[src/rtl/logic_unit_pipe.sv]
// Registered bitwise logic unit with an optional accumulator operand and a
// 2-entry output FIFO carrying {y, zero, parity}, valid/ready on both sides.
module logic_unit_pipe #(
  parameter int WIDTH = 8
) (
  input  logic             clk,
  input  logic             rst_n,
  input  logic             in_valid,
  output logic             in_ready,
  input  logic [2:0]       op,
  input  logic             acc_mode,
  input  logic [WIDTH-1:0] a,
  input  logic [WIDTH-1:0] b,
  output logic             out_valid,
  input  logic             out_ready,
  output logic [WIDTH-1:0] y,
  output logic             zero,
  output logic             parity
);

  typedef enum logic [2:0] {
    OP_AND  = 3'd0,
    OP_OR   = 3'd1,
    OP_NAND = 3'd2,
    OP_NOR  = 3'd3,
    OP_XOR  = 3'd4,
    OP_XNOR = 3'd5,
    OP_NOT  = 3'd6,
    OP_PASS = 3'd7
  } op_e;

  typedef struct packed {
    logic [WIDTH-1:0] y;
    logic             zero;
    logic             parity;
  } entry_t;

  logic [WIDTH-1:0] acc_q, acc_d;
  logic [WIDTH-1:0] bsel, r;
  entry_t           head_q, head_d, tail_q, tail_d, new_e;
  logic [1:0]       count_q, count_d;
  logic             push, pop;

  always_comb begin
    bsel = acc_mode ? acc_q : b;
    // NOTE: the default branch gives r a value on every path, so no latch is inferred.
    case (op_e'(op))
      OP_AND:  r = a & bsel;
      OP_OR:   r = a | bsel;
      OP_NAND: r = ~(a & bsel);
      OP_NOR:  r = ~(a | bsel);
      OP_XOR:  r = a ^ bsel;
      OP_XNOR: r = ~(a ^ bsel);
      OP_NOT:  r = ~a;
      default: r = a;
    endcase
    new_e.y      = r;
    new_e.zero   = (r == '0);
    new_e.parity = ^r;
  end

  // A pop in the same cycle frees a slot, so a full buffer still accepts.
  assign in_ready  = (count_q != 2'd2) | out_ready;
  assign out_valid = (count_q != 2'd0);
  assign push      = in_valid & in_ready;
  assign pop       = out_valid & out_ready;

  always_comb begin
    head_d  = head_q;
    tail_d  = tail_q;
    acc_d   = acc_q;
    count_d = count_q + {1'b0, push} - {1'b0, pop};
    if (push && acc_mode) acc_d = r;
    case (count_q)
      2'd0: if (push) head_d = new_e;
      2'd1: begin
        if (push && pop) head_d = new_e;
        else if (push)   tail_d = new_e;
      end
      default: begin
        if (pop) begin
          head_d = tail_q;
          if (push) tail_d = new_e;
        end
      end
    endcase
  end

  // Head keeps the last popped entry when the buffer drains, which is what y shows.
  always_ff @(posedge clk) begin
    // NOTE: state flops use non-blocking assignment so every flop samples pre-edge values.
    if (!rst_n) begin
      count_q <= 2'd0;
      acc_q   <= '0;
      head_q  <= '{y: '0, zero: 1'b1, parity: 1'b0};
    end else begin
      count_q <= count_d;
      acc_q   <= acc_d;
      head_q  <= head_d;
    end
  end

  // NOTE: the tail slot is storage only; it is never observed before a push writes it, so it has no reset.
  always_ff @(posedge clk) begin
    tail_q <= tail_d;
  end

  assign y      = head_q.y;
  assign zero   = head_q.zero;
  assign parity = head_q.parity;

endmodule

[config.mk]
export PLATFORM = ihp-sg13g2
export DESIGN_NAME = logic_unit_pipe
export DESIGN_NICKNAME = d
export VERILOG_FILES = /design/src/rtl/logic_unit_pipe.sv
export SDC_FILE = /design/constraint.sdc
export NUM_CORES = 1
export LEC_CHECK = 0
export BUFFER_PORTS_ARGS = -buffer_cell sg13g2_buf_2
export CORE_MARGIN = 20
export CORE_UTILIZATION = 58
export DETAILED_ROUTE_END_ITERATION = 16
export PLACE_DENSITY = 0.81
export SYNTH_ARGS = -nofsm -noshare
export SYNTH_HDL_FRONTEND = slang
export SYNTH_SLANG_ARGS = --single-unit
[constraint.sdc]
create_clock -name clk -period 2.28 [get_ports clk]
set_input_delay 0.456 -clock clk [delete_from_list [all_inputs] [get_ports clk]]
set_output_delay 0.456 -clock clk [all_outputs]
set_load 0.02 [all_outputs]
-- Yosys cells after proc, flatten, opt, wreduce, memory -nomap -nowiden
Cells that the tools add are included.
- bits of input ports: 24
- word-level logic and storage cells: 53
- bits in registers: 30
- bitwise gates (word level): 11
- muxes and demuxes: 10
- reductions and logical operators: 11
- equal/unequal tests: 11
- add/subtract/negate cells: 2
- operators with widths (cell ; number):
    10-bit two-way mux ; 6
    8-bit one-hot mux with 7 select lines ; 1
    10-bit one-hot mux with 2 select lines ; 2
    8-bit inverter ; 4
    3-bit equality test, second input constant ; 3
    8-bit AND ; 1
    8-bit logical NOT ; 1
    8-bit two-way mux ; 1
    2-bit inequality test, second input constant ; 4
    8-bit OR ; 1
    8-bit XOR reduction ; 1
    8-bit bitwise XOR ; 1
    3-bit by 2-bit equality test with 1-bit output, second input constant ; 2
    3-bit AND reduction ; 2
    2-bit nonzero test ; 2
    3-bit by 1-bit equality test with 1-bit output, second input constant ; 1
    3-bit logical NOT ; 1
    3-bit nonzero test ; 1
    2-bit by 1-bit adder with 2-bit output ; 1
    1-bit AND ; 2
    2-bit by 1-bit equality test with 1-bit output, second input constant ; 1
    1-bit logical AND ; 2
    2-bit logical NOT ; 1
    2-bit by 1-bit subtractor with 2-bit output ; 1
    2 further kinds ; 2

-- Depth between registers and ports, before layout
Gate-level depths: netlist (run 1).
- depth in word-level cells: 8
- gate-level depth with buffers: 11

-- Worst setup path before layout (run 1)
OpenSTA, ideal clock, no wires.
- kind: in2reg
- start point: input acc_mode
- end point: register head_q, in the netlist parity
- arrival: 1.634 ns
- library setup time: 0.117 ns
- stages: 9
- path buffers: 1
- setup slack: 0.529 ns
- data required time: 2.163 ns
- cell sequence: buf_16 -> mux2_2 -> nor3_1 -> a21o_1 -> a221oi_1 -> xor2_1 -> xnor2_1 -> xnor2_1 -> a21o_1
- cells in the longest elaborated chain, start to end: 7
- ends and longest elaborated chain (item ; RTL line ; source):
    start: declaration ; 11 ; input logic acc_mode,
    8-bit two-way mux * ; 45 ; bsel = acc_mode ? acc_q : b;
    8-bit bitwise XOR (tied with other cells) ; 52, 53 ;
    8-bit inverter, on equally long branches ; 53, 50, 51 ;
    8-bit one-hot mux with 7 select lines * ; 47 ; case (op_e'(op))
    8-bit XOR reduction * ; 59 ; new_e.parity = ^r;
    10-bit two-way mux, on equally long branches ; 77, 75 ;
    10-bit one-hot mux with 2 select lines * ; 74 ; case (count_q)
    end signal: assignment ; 95 ; head_q <= '{y: '0, zero: 1'b1, parity: 1'b0};
    end: declaration ; 40 ; entry_t head_q, head_d, tail_q, tail_d, new_e;
Mark *: on every way between the ends. The rest lies on a longest branch, timed or not. The select of a mux whose other input is x is not followed.
A chain may end at the register's enable or synchronous reset.

-- Worst setup path after layout (run 1)
- start point: input op[0]
- end point: register tail_q[0] (netlist bit)
- cells in the longest elaborated chain, start to end: 6
- ends and longest elaborated chain (item ; RTL line ; source):
    start: declaration ; 10 ; input logic [2:0] op,
    3-bit equality test (tied with other cells) ; 47 ;
    8-bit one-hot mux with 7 select lines * ; 47 ;
    8-bit XOR reduction * ; 59 ;
    10-bit two-way mux * ; 78, 83 ;
    10-bit two-way mux, on equally long branches ; 81, 77 ;
    10-bit one-hot mux with 2 select lines * ; 74 ;
    end signal: assignment ; 105 ; tail_q <= tail_d;
    end: declaration ; 40 ;
Marked as above.

==> results of run 1 <==
kinds of logic after synthesis:
logic type	Yosys count	share of synthesized area
and+or+nand+nor	92	0.1883
AOI/OAI and AO/OA	97	0.2537
buffers and inverters	29	0.08203
other	1	0.001793
muxes	12	0.05737
DFF	30	0.3631
xor gates and xnor gates	15	0.05379
worst max-delay path, cell delays in order:
cell	delay (ns)
buf_2	0.10
buf_2	0.14
buf_1	0.16
inv_1	0.09
mux2_1	0.13
a221oi_1	0.14
nor2b_2	0.21
xnor2_1	0.13
xnor2_1	0.14
xnor2_1	0.14
mux2_1	0.13
path summary, 6_finish.rpt:
path,startpoint,endpoint,slack (ns),cells past startpoint
setup reg to reg,acc_q[3]$_SDFFE_PN0P_,tail_q[0]$_DFFE_PP_,0.74,8
hold reg to reg,tail_q[8]$_DFFE_PP_,tail_q[8]$_DFFE_PP_,0.29,2
setup / recovery,op[0],tail_q[0]$_DFFE_PP_,0.43,11
hold / removal,tail_q[8]$_DFFE_PP_,tail_q[8]$_DFFE_PP_,0.29,2
cell type report:
cell class	instances	area (um2)
multi-input combinational	216	2239
fill	347	1901
sequential	30	1470
timing repair buffer	73	595.1
tie	30	217.7
clock buffer	9	130.6
inverter	5	27.22
clock inverter	2	10.89
report_power, final:
group	internal, mW	switching, mW
clock	0.146	0.124
sequential	0.820	0.0293
combinational	0.131	0.167
flip-flops by register name, indices dropped and copies added, names as in the netlist:
register  cells
tail_q       10
acc_q         8
y             8
count_q       2
parity        1
zero          1
per-layer routing:
metal,part of all wire,track usage,vias up
Metal3,0.41,0.1014,20
Metal4,0.012,0,2
Metal2,0.58,0.1882,897
Metal5,0.00040,0,-
Metal1,-,-,1153
cells in the final DEF, fill, tap and decap left out, drive strengths merged:
master,count
buf,82
o21ai,35
dfrbpq,30
tiehi,30
a21oi,29
nand2,27
nor2,21
a21o,16
a221oi,16
xnor2,14
mux2,12
nand2b,11
nand3,10
nor3,10
inv,7
nor2b,4
or2,3
nand3b,2
and2,2
nor4,1
nand4,1
xor2,1
a22oi,1
==> results.toml, run 1 <==
[status]
status = "finished clean"

[cells_and_area]
syn2layout_area_growth_pct = 15.87
fin_cells = 365
nets = 389
drive_gt1_frac = 0.1479
utilization = 0.7115
fin_area_mm2 = 0.004690
antenna_cells = 0

[place]
place.port_buffers = 35
dpl.hpwl_um = 6040
gp_congestion = 0.5024
pre_cts_slack_ns = 0.2217
placement.cell_area_mm2 = 0.004549
dp.cells = 354

[pwr]
leakage_nw = 138.4
p_total_mw = 1.418
power.density_mw_per_mm2 = 302.2
ir_worst_vdd_mv = 2.985

[global_routing]
antenna_found_initial = 0
grt_pass1_vias = 2062
grt_start_max_net_pins = 9
overflow = 0
grt_pass1_wl_um = 12230
grt_usage = 0.06968

[sta]
worst_slack_ns = 0.4250
max_freq_ghz = 0.5391
drv_fanout = 0
slew_violations = 0
worst_slew_pin_slew_ns = 0.4005
finClkSkew_ns = 0.003815
hold_viol_final = 0
grt_setup_unrepaired = "no"
slew_headroom = 0.8403
period_minus_slack_ns = 1.855
whs_ns = 0.2881
final.period_utilization = 0.8136
setup_violations = 0
final.setup.tns_ns = 0

[cts]
ctsHoldBuffers = 0
cts_buffers = 9
cts_root_buf = "buf_4"
clk_pin_slew_ns = 0.04
cts_resized = 0
cts.sinks = 30
htreeDepth = 3
clk_latency_ns = 0.22
post_cts.repair.setup_buffers = 0
cts_buffer_depth = 2
cts_tree = "done"

[die]
die_width_um = 123.5
dieArea_mm2 = 0.01526
taps = 0
io_pins = 36
dieHeight_um = 123.5
start_util = 0.6141
row_count = 21
core_area_mm2 = 0.006592

[critical_path]
start_kind = "input port"
critPathArrivalTime_ns = 1.96
cp_max_fo = 8
worstSetupPathType = "input port to flip-flop"
worst_setup_path_end_kind = "flip-flop"
required_ns = 2.39

[drt]
wire_per_inst_um = 20.42
drt-vias-per-instance = 5.677
routed_wl_um = 7455
initialDrtViolationCount = 116
ant_nets = 0
metal3_length_um = 3049
vias = 2072
remaining_drc_errors = 0
first_pass_iters = 4
wirelength_metal2_um = 4310
wl_metal4_um = 91

[synth]
syn_inst = 276
netlist_top_cells_count = "o21ai_1, dfrbpq_1, a21oi_1"
synth_seq_cells = 30
synth.most_common_cell = "o21ai_1"
yosysSeqAreaShare = 0.3631
yosysUniqueCellTypes = 28
syn_avg_cell_area_um2 = 14.67
ys_warn_count = 1
synthTopCellsByArea = "dfrbpq_1, o21ai_1, a21oi_1"
yosys.area.top_type = "dfrbpq_1"
synth_area_mm2 = 0.004048
synth_top_area_share = 0.3631
synth_flop_cell = "dfrbpq_1"

[run]
drv_cap = 0

[min_path]
min_path_type = "flip-flop to flip-flop"
Note: power is estimated with default switching activity, not from simulation.
==> run 2: changes to the inputs <==
--- a/config.mk
+++ b/config.mk
@@ -7,9 +7,9 @@
 export LEC_CHECK = 0
 export BUFFER_PORTS_ARGS = -buffer_cell sg13g2_buf_2
 export CORE_MARGIN = 20
-export CORE_UTILIZATION = 58
+export CORE_UTILIZATION = 53
 export DETAILED_ROUTE_END_ITERATION = 16
-export PLACE_DENSITY = 0.81
+export PLACE_DENSITY = 0.78
 export SYNTH_ARGS = -nofsm -noshare
 export SYNTH_HDL_FRONTEND = slang
 export SYNTH_SLANG_ARGS = --single-unit
==> constraint.sdc (replaced) <==
create_clock -name clk -period 1.6 [get_ports clk]
set_input_delay 0.32 -clock clk [delete_from_list [all_inputs] [get_ports clk]]
set_output_delay 0.32 -clock clk [all_outputs]
set_load 0.02 [all_outputs]
==> run 2 against run 1 <==
Effect of this change:
- power grew 46%
- die area up 6.3%
- cell count rose by 6.0%
- critical endpoint is now parity$_SDFFE_PN0P_
- critical path type unchanged
==> results.toml, run 2 (synthesized netlist as in run 1, its figures left out) <==
[die]
die_width_um = 127.4
taps = 0
dieHeight_um = 127.4
core_area_mm2 = 0.007225
start_util = 0.5603
row_count = 22
io_pins = 36
dieArea_mm2 = 0.01623

[cells_and_area]
layout_common_cells = "buf_2, buf_1, o21ai_1"
drive_gt1_frac = 0.1964
largest-register = "tail_q"
layout_commonest_cell = "buf_2"
nets = 411
fin_area_mm2 = 0.005004
syn2layout_area_growth_pct = 23.62
utilization = 0.6926
largest_reg_flops = 10
antenna_cells = 0
fill_cells = 387

[drt]
wire_per_inst_um = 19.98
drt-vias-per-instance = 5.618
wl_metal4_um = 175
metal3_length_um = 3173
ant_nets = 0
first_pass_iters = 4
routed_wl_um = 7733
remaining_drc_errors = 0
wirelength_metal2_um = 4385
vias = 2174
initialDrtViolationCount = 106
top_layer_used = "Metal4"

[sta]
hold_viol_final = 0
whs_ns = 0.2519
period_minus_slack_ns = 1.501
drv_fanout = 0
worst_slew_pin_slew_ns = 0.4249
max_freq_ghz = 0.6661
slew_headroom = 0.8306
final.period_utilization = 0.9383
setup_violations = 0
finClkSkew_ns = 0.003694
slew_violations = 0

[global_routing]
antenna_found_initial = 0
grt_pass1_wl_um = 12380
grt_start_max_net_pins = 9
overflow = 0
grt_pass1_vias = 2145
grt_usage = 0.06792

[status]
status = "finished clean"

[cts]
clk_latency_ns = 0.22
cts.sinks = 30
htreeDepth = 3
cts_buffer_depth = 2
cts_buffers = 9
clk_pin_slew_ns = 0.04
ctsHoldBuffers = 0
cts_tree = "done"
cts_root_buf = "buf_4"

[critical_path]
r2r-end = "parity$_SDFFE_PN0P_"
critPathMaxStageDelay_ns = 0.20
reg2reg_depth = 8
cp_max_fo = 8
reg2reg_from = "acc_q[6]$_SDFFE_PN0P_"
path_common_cell = "xnor2_1"
worstSetupPathType = "input port to flip-flop"
required_ns = 1.70
slowest_stage = "mux2_2"
cp-endpoint = "parity$_SDFFE_PN0P_"
worstSetupStartpoint = "acc_mode"
worst_setup_path_end_kind = "flip-flop"
start_kind = "input port"
critPathArrivalTime_ns = 1.60
cp_cell_sequence = "buf_8 > buf_2 > mux2_2 > o21ai_1 > a221oi_1 > a221oi_1 > xnor2_1 > xnor2_1 > xnor2_1 > a21o_1"
reg2reg_slack_ns = 0.14

[min_path]
min_path_type = "input port to flip-flop"

[run]
drv_cap = 0

[pwr]
p_total_mw = 2.067
ir_worst_vdd_mv = 6.164
power.density_mw_per_mm2 = 413.0
leakage_nw = 162.4

[place]
gp_congestion = 0.4810
place.port_buffers = 35
placement.cell_area_mm2 = 0.004750
dpl.hpwl_um = 6143
-- run 2: cell types whose count changed in the layout (fill, tap and decap cells not counted) --
cell	change
buf_2	+15
buf_8	+5
buf_1	+1
buf_16	+1
nor3_1	-1
nor3_2	+1
-- run 2: how the worst min path moves through the flow --
stage          slack [ns]                  end           startpoint  cells after the start
5_1_grt              0.23    y[4]$_SDFFE_PN0P_                rst_n                      2
4_1_cts              0.24    y[4]$_SDFFE_PN0P_                rst_n                      2
6_report             0.25    y[4]$_SDFFE_PN0P_                rst_n                      2
2_1_floorplan        0.26  tail_q[6]$_DFFE_PP_  tail_q[6]$_DFFE_PP_                      2
3_5_place_dp         0.28  tail_q[5]$_DFFE_PP_  tail_q[5]$_DFFE_PP_                      2
3_3_place_gp         0.27  tail_q[9]$_DFFE_PP_  tail_q[9]$_DFFE_PP_                      2
-- run 2: final cells by class --
class	instances	area, um2	area share
flip-flops and latches	30	1470	0.2937
clock buffers	9	130.6	0.02611
multi-input cells	216	2246	0.4489
clock inverters	2	10.89	0.002175
tie cells	30	217.7	0.04351
repair buffers	95	901.8	0.1802
inverters	5	27.22	0.005439
-- run 2: what timing repair did --
item / in CTS / in global routing
setup buffers: 0 / 5
endpoints found under the setup margin: 0 / 4
gates resized for setup: 0 / 9
endpoints found under the hold margin: 0 / 0
-- run 2: per-stage QoR --
stage          setup slack, ns  setup TNS [ns]  instances
2_1_floorplan         0.002351               0        305
3_3_place_gp           -0.1953         -0.5507        371
3_5_place_dp           -0.2091         -0.8275        371
4_1_cts                0.01472               0        382
5_1_grt               -0.01175        -0.01175        387
6_report               0.09871               0        387
-- run 2: critical path, delay by kind of cell --
kind	cells	cell delay [ns]
XOR/XNOR	3	0.41
buffers and inverters	2	0.14
AO/OA/AOI/OAI	4	0.53
multiplexers	1	0.20
-- run 2: report_power, final --
part	total (mW)	internal, mW	switching [mW]
logic	0.474	0.224	0.251
clock network	0.387	0.209	0.179
registers	1.20	1.17	0.0371
-- run 2: metal layers --
| metal | global-route usage | vias to the layer above |
|---|---|---|
| Metal5 | 0 | - |
| Metal4 | 0 | 0 |
| Metal3 | 0.1026 | 34 |
| Metal2 | 0.1786 | 946 |
| Metal1 | - | 1194 |
==> run 3: changes to the inputs <==
==> config.mk (replaced) <==
export PLATFORM = ihp-sg13g2
export DESIGN_NAME = logic_unit_pipe
export DESIGN_NICKNAME = d
export VERILOG_FILES = /design/src/rtl/logic_unit_pipe.sv
export SDC_FILE = /design/constraint.sdc
export NUM_CORES = 1
export LEC_CHECK = 0
export CORE_MARGIN = 20
export CORE_UTILIZATION = 57
export DETAILED_ROUTE_END_ITERATION = 16
export DONT_BUFFER_PORTS = 1
export PLACE_DENSITY = 0.77
export SYNTH_ARGS = -nofsm -noshare
export SYNTH_HDL_FRONTEND = slang
export SYNTH_SLANG_ARGS = --single-unit
==> run 3 against run 2 <==
Effect of this change:
- clock skew is 0.00094 ns higher
- core utilization is 5.0 points lower
- hold slack worse by 0.060 ns
- fmax is 2.5% higher
- clock power hardly changed
- count of clock-buffer cells in the layout stayed put
- power is 6.0% lower
- critical path type is now flip-flop to flip-flop
- largest cell class unchanged
- largest power group unchanged
==> results.toml, run 3 (synthesized netlist as in run 1, its figures left out) <==
[sta]
slew_violations = 0
finClkSkew_ns = 0.004631
slew_headroom = 0.8586
max_freq_ghz = 0.6828
worst_slew_pin_slew_ns = 0.3546
worst_slack_ns = 0.1353
grt_setup_unrepaired = "no"
setup_violations = 0
whs_ns = 0.1921
final.period_utilization = 0.9154
period_minus_slack_ns = 1.465
hold_viol_final = 0
drv_fanout = 0
final.setup.tns_ns = 0

[drt]
ant_nets = 0
wl_metal4_um = 206
vias = 1970
first_pass_iters = 4
metal3_length_um = 3116
remaining_drc_errors = 0
wire_per_inst_um = 22.28
wirelength_metal2_um = 3740
drt-vias-per-instance = 6.215
initialDrtViolationCount = 147
routed_wl_um = 7063
top_layer_used = "Metal4"

[critical_path]
cp_cell_sequence = "mux2_2 > o21ai_1 > a221oi_1 > a221oi_1 > xnor2_1 > xnor2_1 > xnor2_1 > a21o_1"
required_ns = 1.70
start_kind = "flip-flop"
reg2reg_depth = 8
critPathMaxStageDelay_ns = 0.24
critPathArrivalTime_ns = 1.57
worst_setup_path_end_kind = "flip-flop"
worstSetupPathType = "flip-flop to flip-flop"
critical_path_buf_inv_count = 0
cp_max_fo = 5
path_common_cell = "xnor2_1"
cp.depth = 8
path_delay_family = "compound AO/OA/AOI/OAI gates"
slowest_stage = "a221oi_1"

[cts]
cts_buffer_depth = 2
ctsHoldBuffers = 0
cts_buffers = 9
post_cts.repair.setup_buffers = 0
clk_pin_slew_ns = 0.04
cts_root_buf = "buf_4"
cts.sinks = 30
htreeDepth = 3
cts_tree = "done"
clk_latency_ns = 0.22
cts_resized = 0

[cells_and_area]
layout_common_cells = "o21ai_1, dfrbpq_1, tiehi"
antenna_cells = 0
layout_commonest_cell = "o21ai_1"
largest_reg_flops = 10
fill_cells = 365
nets = 341
syn2layout_area_growth_pct = 5.872
largest-register = "tail_q"
drive_gt1_frac = 0.07256
fin_cells = 317

[place]
gp_congestion = 0.4927
place.port_buffers = 0
dp.cells = 306
dpl.hpwl_um = 5487
pre_cts_slack_ns = -0.01250

[pwr]
power.density_mw_per_mm2 = 453.1
p_total_mw = 1.942
leakage_nw = 164.0
ir_worst_vdd_mv = 4.009

[die]
taps = 0
start_util = 0.6071
die_width_um = 124.3
io_pins = 36
core_area_mm2 = 0.006668
dieArea_mm2 = 0.01544
dieHeight_um = 124.3
row_count = 21

[global_routing]
grt_start_max_net_pins = 43
overflow = 0
grt_usage = 0.06454
grt_pass1_vias = 1798
antenna_found_initial = 0
grt_pass1_wl_um = 11300

[status]
status = "finished clean"

[min_path]
hold-path-cell-count = 1
min_path_type = "input port to flip-flop"

[run]
drv_cap = 0
==> run 3: stage by stage <==
step	cell area [um2]	utilization
5_1_grt	4286	0.6427
3_5_place_dp	4144	0.6215
4_1_cts	4286	0.6427
2_1_floorplan	4258	-
6_report	4286	0.6427
3_3_place_gp	4144	0.6215
==> run 3: worst paths after layout <==
check,to,slack (ns),startpoint
max reg2reg,parity$_SDFFE_PN0P_,0.14,acc_q[2]$_SDFFE_PN0P_
min,y[4]$_SDFFE_PN0P_,0.19,rst_n
min reg2reg,tail_q[8]$_DFFE_PP_,0.29,tail_q[8]$_DFFE_PP_
max,parity$_SDFFE_PN0P_,0.14,acc_q[2]$_SDFFE_PN0P_
==> run 3: layout make-up <==
class / instances / area (um2) / share of cell area
Clock inverter: 2 / 10.89 / 0.002540
Timing Repair Buffer: 25 / 190.5 / 0.04445
Sequential cell: 30 / 1470 / 0.3429
Clock buffer: 9 / 130.6 / 0.03048
Inverter: 5 / 27.22 / 0.006351
Multi-Input combinational cell: 216 / 2239 / 0.5224
Tie cell: 30 / 217.7 / 0.05080
==> run 3: per-layer routing <==
metal,global-route usage,vias to the layer above
Metal1,-,1056
Metal2,0.1697,858
Metal3,0.09756,56
Metal4,0,0
Metal5,0,-
==> run 3: worst reg2reg max path: cells and delay by family (launching register included) <==
kind	cells	stage delay (ns)
mux	1	0.17
compound gates	4	0.58
flops	1	0.18
xor+xnor	3	0.42
==> run 3: where the power goes <==
part	internal (mW)	switching, mW
combinational	0.159	0.171
clock	0.209	0.176
sequential	1.17	0.0589
total	1.54	0.406
